`config.mk`:
```
export PLATFORM = asap7
export DESIGN_NAME = am2940_ctrl
export DESIGN_NICKNAME = d
export VERILOG_FILES = /design/src/rtl/am2940_ctrl.sv
export SDC_FILE = /design/constraint.sdc
export NUM_CORES = 1
export LEC_CHECK = 0
export ABC_AREA = 1
export BUFFER_PORTS_ARGS = -buffer_cell BUFx2_ASAP7_75t_R
export CAP_MARGIN = 25
export CORE_MARGIN = 1.2
export CORE_UTILIZATION = 39
export CORNER = BC
export DETAILED_ROUTE_END_ITERATION = 7
export SYNTH_ARGS = -nofsm -noshare
export SYNTH_HDL_FRONTEND = slang
export SYNTH_SLANG_ARGS = --single-unit
```
`constraint.sdc`:
```
# times in ps, capacitances in fF
create_clock -name clk -period 391 [get_ports clk]
set_clock_uncertainty 20 [all_clocks]
set_input_delay 39.1 -clock clk [delete_from_list [all_inputs] [get_ports clk]]
set_output_delay 39.1 -clock clk [all_outputs]
set_load 2 [all_outputs]
```
`src/rtl/am2940_ctrl.sv`:
```
// Am2940-style DMA address/word-count controller; counter controls are combinational, readback and done one cycle later.
// No backpressure: an instruction always wins over a same-cycle count pulse, which is dropped.
module am2940_ctrl (
  input  logic       clk,
  input  logic       res,
  input  logic [2:0] instr,
  input  logic       instr_valid,
  input  logic [7:0] data_in,
  input  logic       cnt_en,
  input  logic [7:0] addr_q,
  input  logic [7:0] wc_q,
  output logic       addr_load,
  output logic       addr_en,
  output logic       addr_up,
  output logic       wc_load,
  output logic       wc_en,
  output logic       wc_up,
  output logic [7:0] addr_data,
  output logic [7:0] wc_data,
  output logic [7:0] data_out,
  output logic       data_oe,
  output logic       done
);

  typedef enum logic [1:0] {IDLE, ACTIVE, ST_DONE} state_t;

  localparam logic [2:0] OP_WRCR   = 3'd0;
  localparam logic [2:0] OP_RDCR   = 3'd1;
  localparam logic [2:0] OP_RDWC   = 3'd2;
  localparam logic [2:0] OP_RDAC   = 3'd3;
  localparam logic [2:0] OP_REINIT = 3'd4;
  localparam logic [2:0] OP_LDAD   = 3'd5;
  localparam logic [2:0] OP_LDWC   = 3'd6;
  localparam logic [2:0] OP_ENCT   = 3'd7;

  state_t     state_q, state_d;
  logic [2:0] cr_q, cr_d;
  logic [7:0] addr_reg_q, addr_reg_d;
  logic [7:0] wc_reg_q, wc_reg_d;
  logic [7:0] data_out_q, data_out_d;
  logic       data_oe_q, data_oe_d;
  logic       done_q, done_d;

  logic [1:0] mode;
  logic [7:0] addr_step;
  logic [7:0] wc_inc;
  logic       term;

  always_comb begin
    state_d    = state_q;
    cr_d       = cr_q;
    addr_reg_d = addr_reg_q;
    wc_reg_d   = wc_reg_q;
    data_out_d = data_out_q;
    data_oe_d  = 1'b0;
    done_d     = done_q;
    addr_load  = 1'b0;
    addr_en    = 1'b0;
    wc_load    = 1'b0;
    wc_en      = 1'b0;
    addr_data  = 8'h00;
    wc_data    = 8'h00;

    mode      = cr_q[1:0];
    addr_up   = ~cr_q[2];
    wc_up     = (mode != 2'b00);
    addr_step = addr_up ? (addr_q + 8'd1) : (addr_q - 8'd1);
    wc_inc    = wc_q + 8'd1;

    // Terminal test uses the counter values before this count is applied.
    case (mode)
      2'b00:   term = (wc_q == 8'h01);
      2'b01:   term = (wc_q == 8'hFE);
      2'b10:   term = (wc_inc == wc_reg_q);
      default: term = (addr_step == wc_reg_q);
    endcase

    if (res && instr_valid) begin
      case (instr)
        OP_WRCR: cr_d = data_in[2:0];
        OP_RDCR: begin
          data_oe_d  = 1'b1;
          data_out_d = {5'b0, cr_q};
        end
        OP_RDWC: begin
          data_oe_d  = 1'b1;
          data_out_d = wc_q;
        end
        OP_RDAC: begin
          data_oe_d  = 1'b1;
          data_out_d = addr_q;
        end
        OP_REINIT: begin
          addr_load = 1'b1;
          addr_data = addr_reg_q;
          wc_load   = 1'b1;
          wc_data   = (mode == 2'b10) ? 8'h00 : wc_reg_q;
          state_d   = IDLE;
          done_d    = 1'b0;
        end
        OP_LDAD: begin
          addr_load  = 1'b1;
          addr_data  = data_in;
          addr_reg_d = data_in;
        end
        OP_LDWC: begin
          wc_load  = 1'b1;
          wc_data  = (mode == 2'b10) ? 8'h00 : data_in;
          wc_reg_d = data_in;
        end
        default: begin
          if (state_q == IDLE) state_d = ACTIVE;
        end
      endcase
    end else if (res && cnt_en && (state_q == ACTIVE)) begin
      addr_en = 1'b1;
      wc_en   = (mode != 2'b11);
      if (term) begin
        state_d = ST_DONE;
        done_d  = 1'b1;
      end
    end
  end

  always_ff @(posedge clk) begin
    if (!res) begin
      state_q    <= IDLE;
      cr_q       <= 3'd0;
      addr_reg_q <= 8'h00;
      wc_reg_q   <= 8'h00;
      data_out_q <= 8'h00;
      data_oe_q  <= 1'b0;
      done_q     <= 1'b0;
    end else begin
      state_q    <= state_d;
      cr_q       <= cr_d;
      addr_reg_q <= addr_reg_d;
      wc_reg_q   <= wc_reg_d;
      data_out_q <= data_out_d;
      data_oe_q  <= data_oe_d;
      done_q     <= done_d;
    end
  end

  assign data_out = data_out_q;
  assign data_oe  = data_oe_q;
  assign done     = done_q;

endmodule

```
# --- Word-level counts from Yosys, hierarchy flattened ---
# Cells that the tools add are included.
word_totals:
  output_inout_bits: 32
  ff_bits: 31
  in_bits: 31
  elab_cells: 76
op_classes:
  muxes: 27
  add_sub_neg: 3
  bitwise: 1
  n_eq_ne: 17
  n_reduce_logical: 21
op_table:
  columns: ["op", "n"]
  rows:
  - ["$mux W8", 5]
  - ["$pmux W8 S2", 2]
  - ["$pmux W8 S3", 1]
  - ["$add A8 B1 Y8 const B", 2]
  - ["$eq A8 B8 Y1", 2]
  - ["$mux W1", 13]
  - ["$reduce_and A2 Y1", 5]
  - ["$eq A3 B3 Y1 const B", 3]
  - ["$eq A8 B1 Y1 const B", 1]
  - ["$eq A8 B8 Y1 const B", 1]
  - ["$mux W2", 4]
  - ["$sub A8 B1 Y8 const B", 1]
  - ["$eq A3 B2 Y1 const B", 2]
  - ["$reduce_bool A2 Y1", 3]
  - ["$reduce_or A6 Y1", 1]
  - ["$eq A2 B1 Y1 const B", 2]
  - ["$logic_not A2 Y1", 2]
  - ["$ne A2 B2 Y1 const B", 2]
  - ["$pmux W2 S2", 1]
  - ["$reduce_and A4 Y1", 1]
  - ["$reduce_or A2 Y1", 2]
  - ["$eq A3 B1 Y1 const B", 1]
  - ["$logic_and A1 B1 Y1", 3]
  - ["$logic_not A3 Y1", 1]
  - ["other kinds (8)", 8]

# --- Depth between registers and ports, before layout ---
# Gate-level depths: netlist of the first run.
logic_depth:
  depth_word: 7
  depth_mapped: 15
  depth_no_buf: 14

# --- Worst setup path before layout of the first run ---
# OpenSTA, ideal clock, no wires.
synth_timing:
  path_type: "reg-to-reg"
  from: "register cr_q[2]"
  to: "register state_q[0]"
  arrival_ps: 252.5
  stages_incl_launch_ff: 15
  period_less_slack_ps: 287.7
  path_slack_ps: 103.3
  setup_time_ps: 15.3
  cell_sequence: "DFFHQNx1 BUFx6f INVx2 FAx1 AO21x1 OAI21x1 XOR2x2 NAND2x1 NOR2x1 OAI21x1 NOR2x1 NAND2x1 OAI21x1 AOI21x1 NOR2x2"
synth_between:
  elab_chain_cells: 5
synth_rtl:
  columns: ["element", "line_no", "rtl"]
  rows:
  - ["start, declared", "37", "logic [2:0] cr_q, cr_d;"]
  - ["start signal, assigned", "136", "cr_q <= cr_d;"]
  - ["$mux W8", "67", "addr_step = addr_up ? (addr_q + 8'd1) : (addr_q - 8'd1);"]
  - ["$eq A8 B8 Y1", "75", "default: term = (addr_step == wc_reg_q);"]
  - ["$pmux W1 S3", "71", "case (mode)"]
  - ["$reduce_bool A2 Y1 (no line)", null, null]
  - ["$reduce_and A4 Y1 (no line)", null, null]
  - ["end signal, assigned", "135", "state_q <= state_d;"]
  - ["end, declared", "36", "state_t state_q, state_d;"]
# No other way between the ends.
# A chain may end at the register's enable or synchronous reset.

# --- Final worst setup path of the first run ---
layout_timing:
  from: "register cr_q[1]"
  to: "register state_q[0]"
layout_between:
  elab_chain_cells: 4
layout_rtl:
  columns: ["element", "line_no"]
  rows:
  - ["$eq A2 B2 Y1 (tied with other cells)", "71"]
  - ["$pmux W1 S3 *", "71"]
  - ["$reduce_bool A2 Y1 (no line) *", null]
  - ["$reduce_and A4 Y1 (no line) *", null]
# Mark *: on every way between the ends. The rest lies on a longest branch, timed or not.

==> results of run 1 <==
==> power breakdown <==
part	switching, mW	leakage (nW)	internal (mW)
clock	0.0416	0.533	0.0408
sequential	0.00259	5.10	0.123
combinational	0.0515	24.5	0.0395
total	0.0956	30.1	0.204
==> critical path, cell delays in order (launching register included) <==
cell and delay [ps]:
DFFHQNx1 61, INVx3 17, NAND2x2 38, OAI21x1 17
OAI21x1 16, XOR2x2 23, NOR2x1 9, OAI21x1 10
NOR2x1 10, NAND2x1 8, OAI21x1 17, AOI21x1 13
NOR2x2 8
==> final timing paths <==
| check | from | end | slack [ps] | cells after the start |
|---|---|---|---|---|
| setup / recovery | cr_q[1] | state_q[0] | 110 | 12 |
| hold / removal | wc_q[2] | data_out[2] | 7 | 3 |
| setup reg to reg | cr_q[1] | state_q[0] | 110 | 12 |
| hold reg to reg | done | done | 17 | 1 |
==> cell families (layout without fill, tap and decap cells) <==
kind of cell,Yosys count,after routing,synth area share
AOI/OAI and AO/OA,116,116,0.320
xor gates and xnor gates,19,19,0.0768
adders and majority gates,1,1,0.00507
buffers and inverters,75,131,0.103
DFF,31,31,0.225
and+or+nand+nor,116,116,0.270
==> metal layers <==
metal | vias to the layer above | global-route usage | share of wire
M7 | - | 0 | 0
M6 | 0 | 0 | 0
M5 | 0 | 0.0230 | 0.041
M4 | 48 | 0.0216 | 0.089
M3 | 184 | 0.143 | 0.49
M2 | 1763 | 0.160 | 0.38
M1 | 1313 | - | -
==> state kept, by name, summed over array words and instances (netlist names) <==
signal	count
addr_reg_q	8
done	1
state_q	2
wc_reg_q	8
data_out	8
cr_q	3
data_oe	1
==> area by class of cell <==
type / count / share of cell area
multi-input cells: 252 / 0.583
inverters: 56 / 0.0546
repair buffers: 67 / 0.105
clock buffers: 8 / 0.0160
flip-flops and latches: 31 / 0.195
well taps: 74 / 0.0465
==> cells in the mapped netlist (all sizes together) <==
master / count / area, µm²
AOI21: 17 / 1.98
AO221: 2 / 0.292
FA: 1 / 0.204
AO32: 13 / 1.52
XOR2: 16 / 2.60
INV: 56 / 2.54
AOI221: 1 / 0.204
NAND3: 3 / 0.481
OA21: 32 / 3.27
XNOR2: 3 / 0.496
NAND2: 36 / 3.27
AND5: 1 / 0.117
OR4: 7 / 0.714
BUF: 19 / 1.62
AOI22: 1 / 0.146
AO21: 13 / 1.14
OA211: 10 / 1.17
DFFHQN: 31 / 9.04
OAI21: 26 / 3.03
AND2: 5 / 0.496
AND3: 27 / 2.36
OR5: 1 / 0.117
OA22: 1 / 0.146
NOR2: 36 / 3.32
==> metrics.csv, run 1 <==
stage;metric;value;unit
outcome;status;finished, final reports clean;
sta;Setup-failing EPs final;0;
placement;RePlAce Congestion;0.539;
yosys;Synth Warn #;1;
setup_path;Critical Path Source Type;flip-flop;
clocking;CTS resizes;0;
setup_path;Worst Path Max Fanout;19;
placement;post-DP HPWL;782;µm
clocking;hold_buf cts;4;
yosys;Syn Nets;390;
hold_path;worst hold path type;input port to flip-flop;
cells_and_area;# diodes;0;
power;pwr/cell area;6450;mW/mm²
yosys;Mean Syn Cell Area;0.112;µm²
yosys;register area share after synthesis;0.225;
die;I/O pin total;63;
cells_and_area;register area;9.04;µm²
clocking;Clock transition at path regs;22;ps
yosys;unique cell type count in the Yosys netlist;34;
cells_and_area;Multi-input gate area;27.1;µm²
sta;RSZ-0062 raised after global routing;no;
cells_and_area;most common cell after layout, fill and taps aside;BUFx2;
sta;setup ws final;110;ps
route;DRC;0;
die;die area;158;µm²
clocking;clk root buf;BUFx2;
sta;Peak Freq;3560;MHz
route;wire per inst;1.93;µm
cells_and_area;share of layout cells above drive strength 1;0.357;
route;initial drt markers;70;
grt;first-pass GRT wire length;1500;µm
cells_and_area;filler cell count;552;
sta;setup TNS;0;ps
clocking;CTS Buf Count;5;
route;M3 WL post-DR;458;µm
clocking;CTS Buffer Depth;2;
sta;Final min period;281;ps
cells_and_area;Final #Nets;445;
route;vias per cell;6.78;
sta;Worst-Margin Slew;79.8;ps
setup_path;Worst Path Required;400;ps
sta;post-route clock period utilization;0.718;
setup_path;worst path arrival time;290;ps
route;drt total wl;942;µm
grt;Overflow after GRT;0;
run;Max-Cap Viols;0;
die;Die X;12.6;µm
placement;DP Worst Slack;103;ps
clocking;Sink Count;31;
cells_and_area;P&R area growth vs syn;15.4;%
cells_and_area;most frequent cells in the layout;BUFx2 (73), INVx1 (52), NAND2x1 (34);
clocking;TritonCTS clock tree;built;
clocking;H-tree depth;2;
sta;WHS;6.73;ps
cells_and_area;Non-Filler Instances;488;
power;Worst VDD drop;1.94;mV
route;Final ANT Viol Nets;0;
placement;placed instance count;476;
placement;placed cell area;45.4;µm²
route;M2 WL;360;µm
cells_and_area;final core occ;0.460;
yosys;flops & latches, synth;31;
grt;Total GRT Usage;0.0717;
sta;count of final hold-check violations;0;
power;Lkg Pwr;30.1;nW
die;num rows;37;
cells_and_area;final instance area;46.4;µm²
sta;slew margin rel.;0.750;
setup_path;critical path class;flip-flop to flip-flop;
die;Initial Utilization;0.399;
clocking;Worst-Skew Late Latency;37;ps
yosys;Mapped Area;40.3;µm²
grt;vias in the first global route;3053;
sta;max-slew violations;0;
placement;PortBufs;62;
route;via count;3308;
grt;largest net degree at the start of global routing;31;
clocking;Post-CTS Setup Repair Bufs;0;
yosys;Post-Syn Instances;358;
die;Die Y;12.6;µm
route;DR pass1 iterations;2;
route;wire length on M4;84;µm
setup_path;CP Capture Type;flip-flop;
power;Design Power;0.299;mW
die;core area;101;µm²
(Power assumes the default switching activity.)
==> run 2, diff against run 1 <==
--- a/config.mk
+++ b/config.mk
@@ -5,7 +5,7 @@
 export SDC_FILE = /design/constraint.sdc
 export NUM_CORES = 1
 export LEC_CHECK = 0
-export ABC_AREA = 1
+export ABC_AREA = 0
 export BUFFER_PORTS_ARGS = -buffer_cell BUFx2_ASAP7_75t_R
 export CAP_MARGIN = 25
 export CORE_MARGIN = 1.2
==> constraint.sdc (replaced) <==
# times in ps, capacitances in fF
create_clock -name clk -period 270 [get_ports clk]
set_clock_uncertainty 20 [all_clocks]
set_input_delay 27 -clock clk [delete_from_list [all_inputs] [get_ports clk]]
set_output_delay 27 -clock clk [all_outputs]
set_load 2 [all_outputs]
==> run 2 against run 1 <==
  * Sequential power increased by 45%
  * Core utilization increased by 2.3 points
  * Flip-flop and latch count unchanged
  * Global-route usage about the same
  * Worst setup slack got worse by 99 ps
  * Clock power increased by 47%
  * Maximum frequency increased by 8.4%
  * Register-to-register slack got worse by 99 ps
  * Critical path type unchanged
  * Largest power group unchanged
==> metrics.csv, run 2 <==
stage;metric;value;unit;change
hold_path;worst hold path type;input port to flip-flop;;
route;drt total wl;868;µm;-7.9%
yosys;commonest cells in the synthesized netlist;OA211x2 (42), INVx1 (38), NAND2x1 (35), DFFHQNx1 (31), AO21x1 (25);;
route;wire per inst;1.93;µm;about the same
sta;setup TNS;0;ps;unchanged
placement;PortBufs;62;;unchanged
clocking;CTS resizes;0;;unchanged
clocking;Sink Count;31;;unchanged
cells_and_area;most frequent cells in the layout;BUFx2 (76), OA211x2 (42), INVx1 (38);;
yosys;flops & latches, synth;31;;unchanged
yosys;Mean Syn Cell Area;0.118;µm²;+5.3%
yosys;FFs w/ async S/R, synth;0;;unchanged
yosys;top-area cell type share of the netlist area;0.243;;+0.0187
setup_path;Critical Path Source Type;flip-flop;;
grt;largest net degree at the start of global routing;27;;-13%
yosys;unique cell type count in the Yosys netlist;40;;+18%
clocking;clk root buf;BUFx2;;
sta;Final min period;259;ps;-21.7 ps
sta;Worst-Margin Slew;94.4;ps;+14.6 ps
sta;count of final hold-check violations;0;;unchanged
die;Die Y;12.2;µm;-3.2%
cells_and_area;P&R area growth vs syn;18.8;%;
clocking;H-tree depth;2;;unchanged
setup_path;critical path class;flip-flop to flip-flop;;
grt;Overflow after GRT;0;;unchanged
die;Die X;12.2;µm;-3.2%
route;initial drt markers;65;;-7.1%
route;DR pass1 iterations;3;;+1
grt;Total GRT Usage;0.0713;;-0.000378
yosys;Syn Nets;346;;-11%
clocking;Worst-Skew Late Latency;38;ps;about the same
cells_and_area;Final #Nets;412;;-7.4%
yosys;Mapped Area;37.2;µm²;-7.7%
sta;setup ws final;11.0;ps;-99.3 ps
clocking;TritonCTS clock tree;built;;
power;Lkg Pwr;29.1;nW;-3.4%
setup_path;CP Capture Type;flip-flop;;
grt;first-pass GRT wire length;1390;µm;-6.9%
sta;Peak Freq;3860;MHz;+8.4%
die;core area;91.3;µm²;-9.5%
clocking;CTS Buf Count;5;;unchanged
yosys;Synth area leaders;DFFHQNx1 (24%), OA211x2 (13%), NAND2x1 (8.2%), AO21x1 (5.9%), INVx1 (4.5%);;
yosys;top-count cell post-synth;OA211x2;;
grt;vias in the first global route;2892;;-5.3%
sta;WHS;1.30;ps;-5.44 ps
route;via count;3041;;-8.1%
power;Worst VDD drop;2.48;mV;+28%
yosys;register area share after synthesis;0.243;;+0.0187
setup_path;worst path arrival time;269;ps;-21 ps
route;vias per cell;6.76;;-0.31%
outcome;status;finished, final reports clean;;
yosys;Synth Warn #;1;;unchanged
route;DRC;0;;unchanged
sta;RSZ-0062 raised after global routing;no;;
sta;max-slew violations;0;;unchanged
cells_and_area;# diodes;0;;unchanged
yosys;Post-Syn Instances;314;;-12%
cells_and_area;filler cell count;517;;-6.3%
die;I/O pin total;63;;unchanged
die;Initial Utilization;0.407;;+0.00782
clocking;CTS Buffer Depth;2;;unchanged
die;num rows;35;;-5.4%
yosys;Top FF cell, synth;DFFHQNx1;;
yosys;cell accounting for the most synthesized area;DFFHQNx1;;
setup_path;Worst Path Required;280;ps;-120 ps
die;die area;148;µm²;-6.2%
route;Final ANT Viol Nets;0;;unchanged
placement;post-DP HPWL;689;µm;-12%
sta;slew margin rel.;0.705;;-0.0456
cells_and_area;most common cell after layout, fill and taps aside;BUFx2;;
sta;Setup-failing EPs final;0;;unchanged
cells_and_area;share of layout cells above drive strength 1;0.479;;+0.121
sta;post-route clock period utilization;0.959;;+0.241
run;Max-Cap Viols;0;;unchanged
clocking;Clock transition at path regs;23;ps;about the same
placement;RePlAce Congestion;0.535;;-0.74%
setup_path;Worst Path Max Fanout;3;;-16
power;pwr/cell area;9520;mW/mm²;+48%
placement;DP Worst Slack;9.78;ps;-92.8 ps
==> run 2: per-stage QoR <==
step | utilization | power, mW | instance area, µm² | std cells
final | 0.483 | 0.420 | 44.1 | 450
after global routing | 0.483 | 0.432 | 44.1 | 450
after CTS | 0.483 | 0.421 | 44.1 | 450
after detailed placement | 0.468 | 0.303 | 42.8 | 434
after global placement | 0.468 | 0.303 | 42.8 | 434
after floorplan | - | 0.276 | 37.2 | 314
==> run 2: routing by layer <==
metal  wire [µm]  up-vias  GRT usage
M1             -     1242          -
M2           365     1611      0.166
M3           401      156      0.140
M4            74       32     0.0246
M5            26        0     0.0163
M6             0        0          0
M7             0        -          0
==> run 2: path summary, 6_finish.rpt <==
path                                 start          to  slack [ps]  cells after the start
worst max-delay path               cr_q[2]  state_q[1]          11                     10
worst min-delay path                   res  state_q[0]           1                      4
worst max register to register     cr_q[2]  state_q[1]          11                     10
worst min register to register  state_q[0]  state_q[0]          30                      2
==> run 2: power breakdown <==
group | switching (mW) | internal (mW)
sequential | 0.00373 | 0.179
combinational | 0.0594 | 0.0569
clock | 0.0625 | 0.0588
==> run 2: final cells by class <==
class,count,area [µm²],share of cell area
inverters,40,1.82,0.0413
flip-flops and latches,31,9.05,0.205
clock buffers,7,0.714,0.0162
well taps,70,2.04,0.0463
multi-input cells,221,24.5,0.554
repair buffers,81,6.05,0.137
==> run 2: cell families (layout without fill, tap and decap cells) <==
kind of cell,count (synthesis),in the layout,synth area share
and+or+nand+nor,102,102,0.264
adders and majority gates,1,1,0.00549
DFF,31,31,0.243
AOI/OAI and AO/OA,104,104,0.327
buffers and inverters,62,128,0.0989
xor gates and xnor gates,14,14,0.0616
==> run 2: critical path, cell delays in order (launching register included) <==
cell and delay [ps]:
DFFHQNx2 48, INVx3 8, FAx1 21, BUFx3 19
INVx1 7, OR4x1 30, AOI21x1 11, OA31x2 21
XOR2x1 18, AND5x2 31, OA21x2 16
==> run 2: timing repair <==
action                                  CTS  global route
endpoints found under the setup margin    0             0
hold buffers                              9             0
setup buffers                             0             0
endpoints found under the hold margin    20             0
==> run 3, diff against run 2 <==
--- a/config.mk
+++ b/config.mk
@@ -5,12 +5,14 @@
 export SDC_FILE = /design/constraint.sdc
 export NUM_CORES = 1
 export LEC_CHECK = 0
-export ABC_AREA = 0
+export ABC_AREA = 1
 export BUFFER_PORTS_ARGS = -buffer_cell BUFx2_ASAP7_75t_R
 export CAP_MARGIN = 25
 export CORE_MARGIN = 1.2
 export CORE_UTILIZATION = 39
 export CORNER = BC
+export CTS_BUF_LIST = BUFx4_ASAP7_75t_R BUFx8_ASAP7_75t_R
+export CTS_CLUSTER_DIAMETER = 8
 export DETAILED_ROUTE_END_ITERATION = 7
 export SYNTH_ARGS = -nofsm -noshare
 export SYNTH_HDL_FRONTEND = slang
==> run 3 against run 2 <==
  * The flow now finishes with violations (setup timing)
  * Count of clock-buffer cells in the layout shrank 1
  * First-iteration DRC count shrank 26%
  * Total power grew 4.5%
  * Sequential power is essentially flat
  * Combinational power grew 22%
  * Core utilization is essentially flat
  * Worst setup slack lost 16 ps
  * Non-clock buffer count grew 13
  * Via count grew 11%
  * Design area grew 10%
  * Sequential share of layout area shrank 1.9 points
  * Highest routed layer unchanged
==> metrics.csv, run 3 (synthesized netlist as in run 1, its figures left out) <==
stage;metric;value;unit;change
cells_and_area;P&R area growth vs syn;21.0;%;
clocking;H-tree depth;2;;unchanged
sta;setup TNS;-11.3;ps;-11.3 ps
grt;Total GRT Usage;0.0743;;+0.00296
cells_and_area;final core occ;0.483;;about the same
grt;vias in the first global route;3249;;+12%
grt;global-route track usage on M3;0.144;;+0.00407
hold_path;worst hold path type;input port to flip-flop;;
setup_path;Worst Path Required;283;ps;+3 ps
outcome;status;complete, but fails checks;;
clocking;Worst-Skew Late Latency;41;ps;+3 ps
power;clock share of power;0.262;;-0.027
sta;WHS;3.12;ps;+1.82 ps
power;Sequential Power Share;0.417;;-0.018
route;vias per cell;6.54;;-3.2%
setup_path;reg2reg start;cr_q[2];;
power;Worst VDD drop;2.26;mV;-9.0%
setup_path;CP startpoint;cr_q[2];;
clocking;CTS Buf Count;5;;unchanged
cells_and_area;final instance area;48.7;µm²;+10%
sta;count of final hold-check violations;0;;unchanged
outcome;failing checks;setup timing;;
grt;Overflow after GRT;0;;unchanged
die;core area;101;µm²;+10%
setup_path;r2r setup slk;-5;ps;-16 ps
die;Die X;12.6;µm;+3.3%
setup_path;Worst Path Max Fanout;4;;+1
setup_path;Critical Path Source Type;flip-flop;;
sta;Setup-failing EPs final;3;;+3
placement;post-DP HPWL;793;µm;+15%
route;M3 WL post-DR;454;µm;+13%
placement;placed cell area;46.9;µm²;+9.7%
clocking;Clock transition at path regs;15;ps;-9 ps
die;Die Y;12.6;µm;+3.3%
placement;PortBufs;62;;unchanged
route;wire length on M4;84;µm;+14%
sta;slew margin rel.;0.794;;+0.0889
cells_and_area;share of layout cells above drive strength 1;0.398;;-0.0812
sta;Final min period;275;ps;+16.2 ps
power;Logic pwr share;0.320;;+0.043
clocking;Sink Count;31;;unchanged
run;Max-Cap Viols;0;;unchanged
sta;Peak Freq;3630;MHz;-5.9%
cells_and_area;Final #Nets;472;;+15%
route;Final ANT Viol Nets;0;;unchanged
placement;RePlAce Congestion;0.552;;+3.3%
power;Lkg Pwr;32.5;nW;+12%
sta;setup ws final;-5.22;ps;-16.2 ps
grt;largest net degree at the start of global routing;30;;+11%
power;pwr/cell area;9020;mW/mm²;-5.3%
grt;Most Used Layer, Global Route;M2;;
grt;M4 Use GR;0.0196;;-0.00497
route;drt total wl;956;µm;+10%
clocking;CTS Buffer Depth;2;;unchanged
die;die area;158;µm²;+6.7%
route;initial drt markers;48;;-26%
route;DR pass1 iterations;2;;-1
cells_and_area;most frequent cells in the layout;BUFx2 (77), INVx1 (52), NAND2x1 (34);;
clocking;Post-CTS Setup Repair Bufs;0;;unchanged
sta;post-route clock period utilization;1.02;;+0.0600
setup_path;RR Endpoint;state_q[0];;
placement;placed instance count;492;;+13%
route;wire per inst;1.86;µm;-3.6%
sta;RSZ-0062 raised after global routing;yes;;
cells_and_area;most common cell after layout, fill and taps aside;BUFx2;;
route;M2 WL;372;µm;+1.9%
setup_path;Critical Path Sink;state_q[0];;
setup_path;CP Capture Type;flip-flop;;
cells_and_area;# diodes;0;;unchanged
route;DRC;0;;unchanged
setup_path;worst-case reg-to-reg path depth;13;;+3
route;via count;3362;;+11%
die;Initial Utilization;0.399;;-0.00782
sta;max-slew violations;0;;unchanged
grt;first-pass GRT wire length;1560;µm;+12%
grt;GR Layer Usage M2;0.169;;+0.00322
power;P_sw;0.141;mW;+12%
power;Int Pwr;0.298;mW;+1.3%
power;Sw Ratio;0.321;;+0.0216
setup_path;critical path class;flip-flop to flip-flop;;
setup_path;worst path arrival time;288;ps;+19 ps
clocking;TritonCTS clock tree;built;;
cells_and_area;Non-Filler Instances;514;;+14%
clocking;clk root buf;BUFx4;;
sta;Worst-Margin Slew;66.0;ps;-28.4 ps
die;I/O pin total;63;;unchanged
die;num rows;37;;+5.7%
## run 3: what timing repair did
| item | in CTS | in global routing |
|---|---|---|
| pin swaps | 3 | 1 |
| cloned | 0 | 0 |
| hold buffers | 15 | 0 |
| endpoints found under the setup margin | 3 | 3 |
| endpoints found under the hold margin | 19 | 0 |
| gates resized for setup | 1 | 0 |
## run 3: worst max-delay path, cell delays in order, from the launching register on
cell and delay, ps:
DFFHQNx2 53, INVx5 7, FAx1 44, AO21x1 23, OAI21x1 9, XOR2x2 28
NAND2x1 7, NOR2x1 9, OAI21x1 9, NOR2x1 10, NAND2x1 8, OAI21x1 17
AOI21x1 13, NOR2x2 8
## run 3: final cells by class
type,instances,area (µm²)
sequential,31,9.05
fill,561,52.2
multi-input combinational,252,27.1
tap,74,2.16
clock inverter,1,0.0729
timing repair buffer,94,7.16
inverter,56,2.58
clock buffer,6,0.612
## run 3: how the worst min path moves through the flow
stage | from | end | slack (ps) | cells past startpoint
after detailed placement | done | done | 17 | 1
final | addr_q[7] | data_out[7] | 3 | 3
after global routing | addr_q[7] | data_out[7] | 2 | 3
after CTS | addr_q[7] | data_out[7] | 2 | 3
after global placement | done | done | 18 | 1
after floorplan | data_in[0] | wc_reg_q[0] | 13 | 1
## run 3: layer usage
layer | share of wire | vias up
M1 | - | 1363
M2 | 0.39 | 1751
M3 | 0.47 | 200
M4 | 0.088 | 48
M5 | 0.048 | 0
M6 | 0 | 0
M7 | 0 | -
## run 3: stage by stage
step	worst slack (ps)	total power [mW]
final	-5.22	0.439
after global routing	-14.9	0.453
after CTS	-3.68	0.442
after detailed placement	-12.4	0.325
after global placement	-12.5	0.325
after floorplan	-13.2	0.293
## run 3: power by group through the flow
stage          registers, mW  logic (mW)  clock network (mW)
3_3_place_gp           0.189       0.136                   0
5_1_grt                0.183       0.148               0.122
3_5_place_dp           0.189       0.136                   0
6_report               0.183       0.141               0.115
2_1_floorplan          0.188       0.105                   0
4_1_cts                0.183       0.141               0.117
